### src/rtl/ring_arb_pkg.sv
// Shared types and one-hot ring helpers for round-robin arbitration.
// Helpers work on a MAXN-wide vector; callers cast to their own width.
package ring_arb_pkg;

   typedef enum logic {
      IDLE  = 1'b0,
      GRANT = 1'b1
   } state_t;

   localparam int MAXN = 64;

   // One step around an n-entry ring; bit n-1 wraps back to bit 0.
   function automatic logic [MAXN-1:0] rotate_left1(input logic [MAXN-1:0] v, input int n);
      logic [MAXN-1:0] ring_mask;
      ring_mask = (n >= MAXN) ? '1 : ((MAXN'(1) << n) - MAXN'(1));
      return ((v << 1) | (v >> (n - 1))) & ring_mask;
   endfunction

   function automatic int unsigned onehot_to_bin(input logic [MAXN-1:0] v);
      int unsigned b;
      logic [MAXN-1:0] s;
      b = 0;
      for (int i = 0; i < MAXN; i++) begin
         s = v >> i;
         if (s[0]) b = b | i;
      end
      return b;
   endfunction

endpackage

### src/rtl/rr_pick_onehot.sv
// Combinational round-robin pick: first set req bit at or above ptr, wrapping.
// The request vector is doubled so the wrap becomes a plain lowest-bit search.
module rr_pick_onehot #(
   parameter int N = 4
) (
   input  logic [N-1:0] req,
   input  logic [N-1:0] ptr,
   output logic [N-1:0] win,
   output logic         any
);

   localparam int W = 2 * N;

   logic [W-1:0] dbl;
   logic [W-1:0] mask;
   logic [W-1:0] masked;
   logic [W-1:0] iso;

   assign dbl    = {req, req};
   // Lower copy keeps bits at/above ptr; upper copy supplies the wrapped tail.
   assign mask   = ~({{N{1'b0}}, ptr} - W'(1));
   assign masked = dbl & mask;
   assign iso    = masked & (~masked + W'(1));
   assign win    = iso[N-1:0] | iso[W-1:N];
   assign any    = |req;

endmodule

### src/rtl/ring_rr_arbiter.sv
// Round-robin arbiter with a one-hot ring priority pointer, held grants and
// an optional hold timeout that forces rotation.
module ring_rr_arbiter
   import ring_arb_pkg::*;
#(
   parameter int N        = 4,
   parameter int MAX_HOLD = 15
) (
   input  logic                                   clk,
   input  logic                                   rst,
   input  logic [N-1:0]                           req,
   output logic [N-1:0]                           gnt,
   output logic                                   gnt_valid,
   output logic [((N > 1) ? $clog2(N) : 1)-1:0]   gnt_id,
   output logic [N-1:0]                           ptr,
   output logic                                   timeout
);

   localparam int CW = (MAX_HOLD > 0) ? $clog2(MAX_HOLD + 1) : 1;
   localparam int IW = (N > 1) ? $clog2(N) : 1;
   localparam logic [CW-1:0] HOLD_LAST = (MAX_HOLD > 0) ? CW'(MAX_HOLD - 1) : '0;

   state_t        state;
   logic [CW-1:0] hold_cnt;
   logic [N-1:0]  nxt_ptr;
   logic [N-1:0]  pick_ptr;
   logic [N-1:0]  win;
   logic          any;
   logic          holding;
   logic          at_limit;

   assign holding  = |(req & gnt);
   assign at_limit = (MAX_HOLD > 0) && (hold_cnt == HOLD_LAST);
   assign nxt_ptr  = N'(rotate_left1(MAXN'(gnt), N));
   // On a handoff the search starts just past the current holder.
   assign pick_ptr = (state == GRANT) ? nxt_ptr : ptr;

   rr_pick_onehot #(.N(N)) u_pick (
      .req (req),
      .ptr (pick_ptr),
      .win (win),
      .any (any)
   );

   always_ff @(posedge clk) begin
      if (rst) begin
         state    <= IDLE;
         gnt      <= '0;
         gnt_id   <= '0;
         ptr      <= N'(1);
         timeout  <= 1'b0;
         hold_cnt <= '0;
      end else begin
         timeout <= 1'b0;
         case (state)
            IDLE: begin
               if (any) begin
                  gnt      <= win;
                  gnt_id   <= IW'(onehot_to_bin(MAXN'(win)));
                  hold_cnt <= '0;
                  state    <= GRANT;
               end
            end
            GRANT: begin
               if (holding && !at_limit) begin
                  if (hold_cnt != '1) hold_cnt <= hold_cnt + CW'(1);
               end else begin
                  // Release or forced rotation; a timed-out holder may win again.
                  ptr      <= nxt_ptr;
                  gnt      <= win;
                  gnt_id   <= IW'(onehot_to_bin(MAXN'(win)));
                  hold_cnt <= '0;
                  timeout  <= holding;
                  state    <= any ? GRANT : IDLE;
               end
            end
            default: state <= IDLE;
         endcase
      end
   end

   assign gnt_valid = |gnt;

endmodule
### config.mk
export PLATFORM = asap7
export DESIGN_NAME = ring_rr_arbiter
export DESIGN_NICKNAME = d
export VERILOG_FILES = /design/src/rtl/ring_arb_pkg.sv /design/src/rtl/rr_pick_onehot.sv /design/src/rtl/ring_rr_arbiter.sv
export SDC_FILE = /design/constraint.sdc
export NUM_CORES = 1
export LEC_CHECK = 0
export BUFFER_PORTS_ARGS = -buffer_cell BUFx2_ASAP7_75t_R
export CAP_MARGIN = 0
export CELL_PAD_IN_SITES_DETAIL_PLACEMENT = 1
export CELL_PAD_IN_SITES_GLOBAL_PLACEMENT = 1
export CORE_MARGIN = 3
export CORE_UTILIZATION = 44
export CORNER = WC
export CTS_BUF_LIST = BUFx8_ASAP7_75t_R BUFx16f_ASAP7_75t_R
export DETAILED_ROUTE_END_ITERATION = 12
export PLACE_DENSITY_LB_ADDON = 0.15
export SYNTH_ARGS = -nofsm -noshare
export SYNTH_HDL_FRONTEND = slang
export SYNTH_SLANG_ARGS = --single-unit
### constraint.sdc
# times in ps, capacitances in fF
create_clock -name clk -period 440 [get_ports clk]
set_input_delay 88 -clock clk [delete_from_list [all_inputs] [get_ports clk]]
set_output_delay 88 -clock clk [all_outputs]
set_load 0.5 [all_outputs]
# Word level (Yosys, flattened, before mapping)
# Cells that the tools add are included.
# Widths: inputs -> output; s select.
# classes
addsub,3
eq_ne,5
mux,17
n_bitwise,9
reduce_logical,9
# ops
cell,count
$mux 4,6
$and 8x8->8,2
$not 8->8,2
$pmux 4 s2,2
$reduce_or 4->1,3
$add 8x1->8 const B,1
$mux 2,4
$reduce_and 2->1,3
$sub 4x1->5 const B,1
$add 4x1->4 const B,1
$and 4x4->4,1
$eq 4x4->1 const B,1
$ne 2x2->1 const B,2
$ne 4x4->1 const B,1
$or 4x1->4,1
$or 4x4->4,1
$pmux 2 s2,1
$mux 1,3
$ne 3x2->1 const B,1
$reduce_or 3->1,1
$not 1->1,2
$pmux 1 s2,1
$logic_and 1x1->1,1
$logic_not 1->1,1
# word_totals
regBits,16
inputBits,6
output_inout_bits,12
word_cells,49

# Longest topological paths before layout
# Gate-level depths: netlist of the first run.
# depth
ltp_word,14
depth_mapped,8
mapped_depth_nobuf,6

# By module
# Synthesis of the first run repeated with hierarchy kept, for this count alone.
# unflattened
cells_unflattened,132
area_unflattened_um2,15.921
# by_module_without_submodules
mod,n_inst,cells_per_inst,area_each_um2,seq_area_each_um2
ring_rr_arbiter,1,99,12.903,4.666
rr_pick_onehot,1,33,3.018,0.000

# Worst setup path before layout of the first run
# Ideal clock, no wire load.
# synth_path
kind,register -> register
from,reg gnt[0]
to,reg gnt_id[1] (netlist name)
setup_ps,27.3
arrival_time_ps,376.3
required_ps,412.7
path_slack_ps,36.4
stages_incl_launch_ff,8
path_buffers,1
period_less_slack_ps,403.6
cell_sequence,DFFHQNx1 > AND2x2 > AO21x1 > XOR2x2 > AO221x2 > OAI22x1 > AO32x1 > BUFx3
# synth_between
elab_chain_len,13
elab_cells_between_ends,19
classes_between,add/sub: 2; eq/ne: 1; mux: 6; bitwise: 7; reduce/logical: 3
# synth_lines
item,line_no,text
start: declaration,ring_rr_arbiter.sv:12,"output logic [N-1:0] gnt,"
start signal: assignment,ring_rr_arbiter.sv:58,gnt <= win;
start signal: assignment,ring_rr_arbiter.sv:70,gnt <= win;
$or 4x1->4,ring_arb_pkg.sv:16,return ((v << 1) | (v >> (n - 1))) & ring_mask;
$mux 4,ring_rr_arbiter.sv:36,assign pick_ptr = (state == GRANT) ? nxt_ptr : ptr;
$sub 4x1->5,rr_pick_onehot.sv:21,"assign mask = ~({{N{1'b0}}, ptr} - W'(1));"
$not 8->8,rr_pick_onehot.sv:21,
$and 8x8->8,rr_pick_onehot.sv:22,assign masked = dbl & mask;
$not 8->8,rr_pick_onehot.sv:23,assign iso = masked & (~masked + W'(1));
$add 8x1->8,rr_pick_onehot.sv:23,
$and 8x8->8,rr_pick_onehot.sv:23,
$or 4x4->4,rr_pick_onehot.sv:24,assign win = iso[N-1:0] | iso[W-1:N];
$mux 2 (2 in a row),ring_arb_pkg.sv:25,if (s[0]) b = b | i;
"$mux 2, on equally long branches","ring_rr_arbiter.sv:65, ring_rr_arbiter.sv:57",
$pmux 2 s2,ring_rr_arbiter.sv:55,case (state)
end signal: assignment,ring_rr_arbiter.sv:59,gnt_id <= IW'(onehot_to_bin(MAXN'(win)));
end signal: assignment,ring_rr_arbiter.sv:71,gnt_id <= IW'(onehot_to_bin(MAXN'(win)));
end: declaration,ring_rr_arbiter.sv:14,"output logic [((N > 1) ? $clog2(N) : 1)-1:0] gnt_id,"
# Parallel ways exist; a longest one is shown, timed or not. The select of a mux whose other input is x is not followed.
# A chain may end at the register's enable or synchronous reset.

# Final worst setup path of the first run
# layout_path
from,reg gnt[3]
to,reg gnt[1]
# layout_between
elab_chain_len,11
elab_cells_between_ends,17
classes_between,add/sub: 2; eq/ne: 1; mux: 4; bitwise: 7; reduce/logical: 3
# layout_lines
item,line_no
$or 4x1->4,ring_arb_pkg.sv:16
$mux 4,ring_rr_arbiter.sv:36
$sub 4x1->5,rr_pick_onehot.sv:21
$not 8->8,rr_pick_onehot.sv:21
$and 8x8->8,rr_pick_onehot.sv:22
$not 8->8,rr_pick_onehot.sv:23
$add 8x1->8,rr_pick_onehot.sv:23
$and 8x8->8,rr_pick_onehot.sv:23
$or 4x4->4,rr_pick_onehot.sv:24
"$mux 4, on equally long branches","ring_rr_arbiter.sv:65, ring_rr_arbiter.sv:57"
$pmux 4 s2,ring_rr_arbiter.sv:55
# Parallel ways exist; a longest one is shown, timed or not. The select of a mux whose other input is x is not followed.

==> run_results.csv, run 1 <==
group,metric,value,unit
placement,port_buffers,17,
sta,setup-violations-final,0,
floorplan,design.core.area,33.4,sq um
cells_and_area,final_design_area_no_fill,18.2,sq um
clocking,ctsHoldBuffers,0,
critical_path,cp_num_buf_inv,0,
critical_path,critPathArrivalTime,465,ps
critical_path,cp_max_fo,7,
clocking,clockRootBuffer,"BUFx8",
sta,setup-tns-final,0,ps
status,status,"finished, final reports clean",
grt,vias_in_the_first_global_route,1126,
critical_path,cp_num_cells,6,
power,worst_ir_drop_vdd,0.00418,V
sta,final.setup_skew,2.10,ps
clocking,ctsHtreeMaxLevel,1,
clocking,clk-insertion-delay-late,63,ps
grt,gr-usage-all-layers,0.0323,
floorplan,floorplan.die_area,143,sq um
critical_path,critical_path.startpoint_type,"register",
sta,rsz0062_at_grt,"no",
drt,drt.antenna.violating_nets,0,
synth,synth.avg_cell_area,0.123,sq um
synth,synthesis.area,15.6,sq um
grt,grt_first_pass_wirelength,587,um
floorplan,initial_core_util,0.467,
placement,detailedPlacementHpwl,291,um
critical_path,setup.worst_path.class,"reg -> reg",
critical_path,critical_path_cell_by_cell,"XNOR2x1, OR3x1, NAND3x1, AO221x2, OA211x2, AOI211x1",
clocking,tritoncts,"built",
critical_path,cp.required,480,ps
synth,synth_seq_cells,16,
drt,drt-initial-drc-count,6,
drt,vias,1218,
sta,final.period_utilization,0.965,
drt,dr.pass1.iters,2,
placement,placedInstanceArea,17.5,sq um
drt,post-route-drc-count,0,
synth,postSynthCellCount,127,
grt,global_route.overflow_total,0,
sta,report.final.hold_viol_count,0,
synth,netlist_cell_types,36,
drt,m2Wirelength,137,um
min_path,hold_path_depth,2,
cells_and_area,mostFrequentLayoutCell,"BUFx2",
synth,ys.warnings.count,1,
sta,tightest_slew,126,ps
drt,route.detailed.wl_per_inst,1.96,um
synth,yosysSeqAreaShare,0.299,
min_path,holdCritPathClass,"in -> reg",
cells_and_area,final_cell_mix,"BUFx2, DFFHQNx1, INVx1",
power,power.leakage,207,nW
synth,syn_nets,133,
clocking,cts.reportedPaths.clkPinSlew,21,ps
critical_path,crit_path_end_kind,"register",
cells_and_area,antenna_cells_inserted,0,
sta,max_slew_violations,0,
placement,gp_congestion,0.478,
cells_and_area,fillers,241,
critical_path,r2r_cells,6,
cells_and_area,finish.net_count,149,
floorplan,dieHeight,12.0,um
critical_path,master_of_the_slowest_instance_on_the_critical_path,"DFFHQNx1",
drt,m4RoutedLength,44,um
clocking,clockBufferDepth,2,
clocking,cts_sinks,16,
grt,grt_start_max_net_pins,11,
floorplan,pin_count,18,
critical_path,cell_family_contributing_the_most_delay_on_the_critical_path,"compound AO/OA/AOI/OAI gates",
sta,finalCriticalPeriod,424,ps
drt,totalWireLength,361,um
power,cellPowerDensity,6690,nW/um^2
clocking,cts_inserted_buffers,3,
clocking,postCtsSetupBuffers,0,
critical_path,timing.critical_path.slowest_cell_delay,127,ps
floorplan,placementRows,21,
run,max_cap_violations,0,
sta,relSlewSlack,0.607,
cells_and_area,synthToLayoutAreaGrowth,16.5,%
drt,detail_route.vias_per_cell,6.62,
drt,m3_length,167,um
floorplan,die-width,12.0,um
sta,maximum_clock_frequency,2360,MHz
cells_and_area,fraction_of_final_layout_cells_with_drive_strength_greater_than_1,0.387,
synth_stat cells:
cell | instances | share of area
AND2x2 | 9 | 0.050
AND2x4 | 1 | 0.0093
AND3x1 | 8 | 0.045
AND4x1 | 1 | 0.0065
AO211x2 | 1 | 0.015
AO21x1 | 8 | 0.045
AO221x1 | 1 | 0.0093
AO221x2 | 1 | 0.010
AO22x1 | 3 | 0.025
AO32x1 | 2 | 0.015
AOI211x1 | 2 | 0.022
AOI21x1 | 3 | 0.022
AOI221x1 | 1 | 0.013
BUFx2 | 5 | 0.023
BUFx3 | 1 | 0.0056
BUFx6f | 2 | 0.019
DFFHQNx1 | 16 | 0.30
INVx1 | 14 | 0.039
INVx2 | 3 | 0.011
INVx3 | 1 | 0.0047
MAJx2 | 1 | 0.0084
NAND2x1 | 11 | 0.062
NAND3x1 | 1 | 0.010
NOR2x1 | 3 | 0.017
OA211x2 | 5 | 0.037
OA21x2 | 3 | 0.020
OA31x2 | 1 | 0.014
OAI21x1 | 2 | 0.015
OAI22x1 | 2 | 0.019
OR2x2 | 2 | 0.011
OR3x1 | 6 | 0.034
OR4x1 | 2 | 0.013
OR5x1 | 1 | 0.0075
XNOR2x1 | 1 | 0.011
XNOR2x2 | 1 | 0.010
XOR2x2 | 2 | 0.021
layer usage:
metal	vias to the layer above	share of wire	global-route usage
M1	467	-	-
M2	673	0.38	0.0673
M3	63	0.46	0.0604
M4	15	0.12	0.0200
M5	0	0.033	0.0104
M6	0	0	0
M7	-	0	0
metrics by stage:
step	utilization	hold WS [ps]	instances	total power, mW	worst slack, ps
4_1_cts	0.544	61.1	184	0.123	10.1
3_3_place_gp	0.523	90.8	180	0.0866	21.1
5_1_grt	0.545	63.8	184	0.126	5.10
2_1_floorplan	-	85.7	127	0.0789	36.4
6_report	0.545	60.9	184	0.122	15.5
3_5_place_dp	0.523	90.3	180	0.0869	14.3
what timing repair did:
action | CTS | global route
hold endpoints to repair | 0 | 0
gates resized for setup | 0 | 1
setup endpoints to repair | 0 | 2
sequential cells by signal, indices dropped and copies added (netlist names):
signal    count
gnt           4
ptr           4
timeout       1
state         1
hold_cnt      4
gnt_id        2
cell type report:
class | count | area (sq um) | area share
well taps | 42 | 1.22 | 0.0674
multi-input cells | 85 | 9.33 | 0.513
clock buffers | 4 | 0.700 | 0.0385
flip-flops and latches | 16 | 4.68 | 0.257
inverters | 18 | 0.860 | 0.0473
repair buffers | 19 | 1.39 | 0.0762
worst paths after layout:
path,startpoint,endpoint,slack [ps]
max,gnt[3]$_SDFFE_PP0P_,gnt[1]$_SDFFE_PP0P_,16
min reg2reg,gnt_id[0]$_SDFFE_PP0P_,gnt_id[0]$_SDFFE_PP0P_,91
max reg2reg,gnt[3]$_SDFFE_PP0P_,gnt[1]$_SDFFE_PP0P_,16
min,rst,gnt[0]$_SDFFE_PP0P_,61
power breakdown:
group / leakage, nW / internal [mW] / total (mW) / switching [mW]
Sequential: 44.3 / 0.0400 / 0.0452 / 0.00516
Clock: 13.2 / 0.0241 / 0.0362 / 0.0122
Combinational: 150 / 0.0211 / 0.0402 / 0.0190
logic make-up (layout without fill, tap and decap cells):
| group | after synthesis | in the layout | synth area share |
|---|---|---|---|
| fa+ha+maj | 1 | 1 | 0.00841 |
| buf+inv | 26 | 41 | 0.103 |
| compound gates | 35 | 35 | 0.282 |
| simple gates | 45 | 45 | 0.265 |
| flops | 16 | 16 | 0.299 |
| xor+xnor | 4 | 4 | 0.0421 |
worst reg2reg max path: cells and delay by family, from the launching register on:
| family | cells | stage delay (ps) |
|---|---|---|
| AO/OA/AOI/OAI | 3 | 145 |
| flip-flops | 1 | 127 |
| AND/OR/NAND/NOR | 2 | 74 |
| XOR/XNOR | 1 | 57 |
No activity file was read; power rests on OpenSTA's default activity.
==> run 2: changes to the inputs <==
- CORE_ASPECT_RATIO: default -> 0.9
- GPL_ROUTABILITY_DRIVEN: default -> 1
- clock period: 440 -> 480 ps (I/O delays scaled with it)
==> run_results.csv, run 2 (synthesis gave the netlist of run 1 again) <==
group,metric,value,unit
clocking,clockRootBuffer,"BUFx8",
clocking,postCtsSetupBuffers,0,
clocking,ctsHoldBuffers,0,
critical_path,r2r_cells,6,
drt,drt.antenna.violating_nets,0,
floorplan,initial_core_util,0.465,
power,power.leakage,200,nW
floorplan,dieHeight,11.6,um
sta,final.setup_skew,2.65,ps
clocking,tritoncts,"built",
cells_and_area,final_cell_mix,"BUFx2, DFFHQNx1, INVx1",
power,worst_ir_drop_vdd,0.00196,V
cells_and_area,fillers,258,
min_path,worst_hold_startpoint,"rst",
sta,report.final.hold_viol_count,0,
sta,relSlewSlack,0.588,
drt,post-route-drc-count,0,
drt,vias,1114,
sta,final.period_utilization,0.915,
status,status,"finished, final reports clean",
critical_path,critPathArrivalTime,477,ps
placement,detailedPlacementHpwl,295,um
grt,grt_first_pass_wirelength,563,um
placement,port_buffers,17,
grt,global_route.overflow_total,0,
cells_and_area,mostFrequentLayoutCell,"BUFx2",
min_path,holdCritPathClass,"in -> reg",
sta,finalCriticalPeriod,439,ps
min_path,min_delay_worst_endpoint,"gnt[0]$_SDFFE_PP0P_",
cells_and_area,fraction_of_final_layout_cells_with_drive_strength_greater_than_1,0.367,
cells_and_area,final_core_util,0.530,
sta,rsz0062_at_grt,"no",
min_path,hold_path_depth,2,
clocking,ctsHtreeMaxLevel,1,
placement,gp_congestion,0.486,
critical_path,cp.required,518,ps
clocking,clk-insertion-delay-late,62,ps
floorplan,die-width,12.3,um
cells_and_area,finish.net_count,147,
power,cellPowerDensity,5870,nW/um^2
grt,grt_start_max_net_pins,11,
run,max_cap_violations,0,
critical_path,rr_endpoint,"gnt[1]$_SDFFE_PP0P_",
clocking,cts_sinks,16,
floorplan,pin_count,18,
cells_and_area,antenna_cells_inserted,0,
floorplan,placementRows,20,
drt,detail_route.vias_per_cell,6.22,
floorplan,design.core.area,33.5,sq um
critical_path,register_to_register_setup_slack,41,ps
drt,totalWireLength,351,um
drt,route.detailed.wl_per_inst,1.96,um
cells_and_area,synthToLayoutAreaGrowth,14.0,%
clocking,cts_inserted_buffers,3,
drt,drt-initial-drc-count,15,
clocking,cts_repair_resize_count,0,
sta,maximum_clock_frequency,2280,MHz
grt,vias_in_the_first_global_route,1098,
clocking,clockBufferDepth,2,
critical_path,critical_path.startpoint_type,"register",
floorplan,floorplan.die_area,143,sq um
critical_path,setup.worst_path.class,"reg -> reg",
sta,tightest_slew,132,ps
cells_and_area,top_regs,"gnt: 4 flops, hold_cnt: 4 flops, ptr: 4 flops",
grt,gr-usage-all-layers,0.0302,
critical_path,cp_max_fo,10,
sta,fin_hold_ws,71.6,ps
drt,dr.pass1.iters,2,
critical_path,crit_path_end_kind,"register",
sta,max_slew_violations,0,
sta,setup-tns-final,0,ps
critical_path,r2r-start,"state$_SDFF_PP0_",
sta,setup-violations-final,0,
power,finalPower,0.104,mW
clocking,cts.reportedPaths.clkPinSlew,20,ps
[run 2: cell count changes in the layout (fill, tap and decap cells not counted)]
cell / delta
BUFx8: -1
DFFHQNx2: -1
DFFHQNx1: +1
BUFx2: -2
[run 2: worst max-delay path, cell delays in order, from the launching register on]
cell	delay, ps
DFFHQNx1	130
INVx3	50
AO21x1	46
XOR2x2	46
AO221x2	66
OA211x2	53
AOI211x1	22
[run 2: worst max-delay path by stage]
stage                                    from                     end  slack (ps)  cells past startpoint
final                        state$_SDFF_PP0_     gnt[1]$_SDFFE_PP0P_          41                      6
after global routing         state$_SDFF_PP0_     gnt[1]$_SDFFE_PP0P_          24                      6
after CTS                    state$_SDFF_PP0_     gnt[1]$_SDFFE_PP0P_          41                      6
after detailed placement     state$_SDFF_PP0_     gnt[1]$_SDFFE_PP0P_          43                      6
after global placement       state$_SDFF_PP0_     gnt[1]$_SDFFE_PP0P_          48                      6
after floorplan           gnt[0]$_SDFFE_PP0P_  gnt_id[1]$_SDFFE_PP0P_          76                      7
[run 2: per-layer routing]
layer | GRT usage | vias to the layer above | wire length (um) | share of wire
M5 | 0.00480 | 0 | 6 | 0.017
M6 | 0 | 0 | 0 | 0
M3 | 0.0552 | 54 | 154 | 0.44
M4 | 0.0190 | 9 | 45 | 0.13
M2 | 0.0681 | 589 | 144 | 0.41
M7 | 0 | - | 0 | 0
M1 | - | 462 | - | -
[run 2: per-stage QoR]
stage	cell area, sq um	cells	setup WS, ps
after floorplan	15.6	127	76.4
after global placement	17.3	176	48.5
after detailed placement	17.3	176	42.7
after CTS	17.8	179	41.5
after global routing	17.8	179	24.5
final	17.8	179	40.8
[run 2: report_power, final]
part           switching (mW)  total [mW]  internal [mW]  leakage (nW)
Sequential            0.00494      0.0417         0.0367          43.6
Clock                 0.00970      0.0263         0.0166          9.90
Combinational          0.0172      0.0364         0.0190           146
[run 2: layout make-up]
cell class	instances	area, sq um	area share
Clock buffer	3	0.525	0.0295
Sequential cell	16	4.67	0.262
Tap cell	40	1.17	0.0656
Inverter	18	0.860	0.0484
Multi-Input combinational cell	85	9.33	0.525
Timing Repair Buffer	17	1.24	0.0697
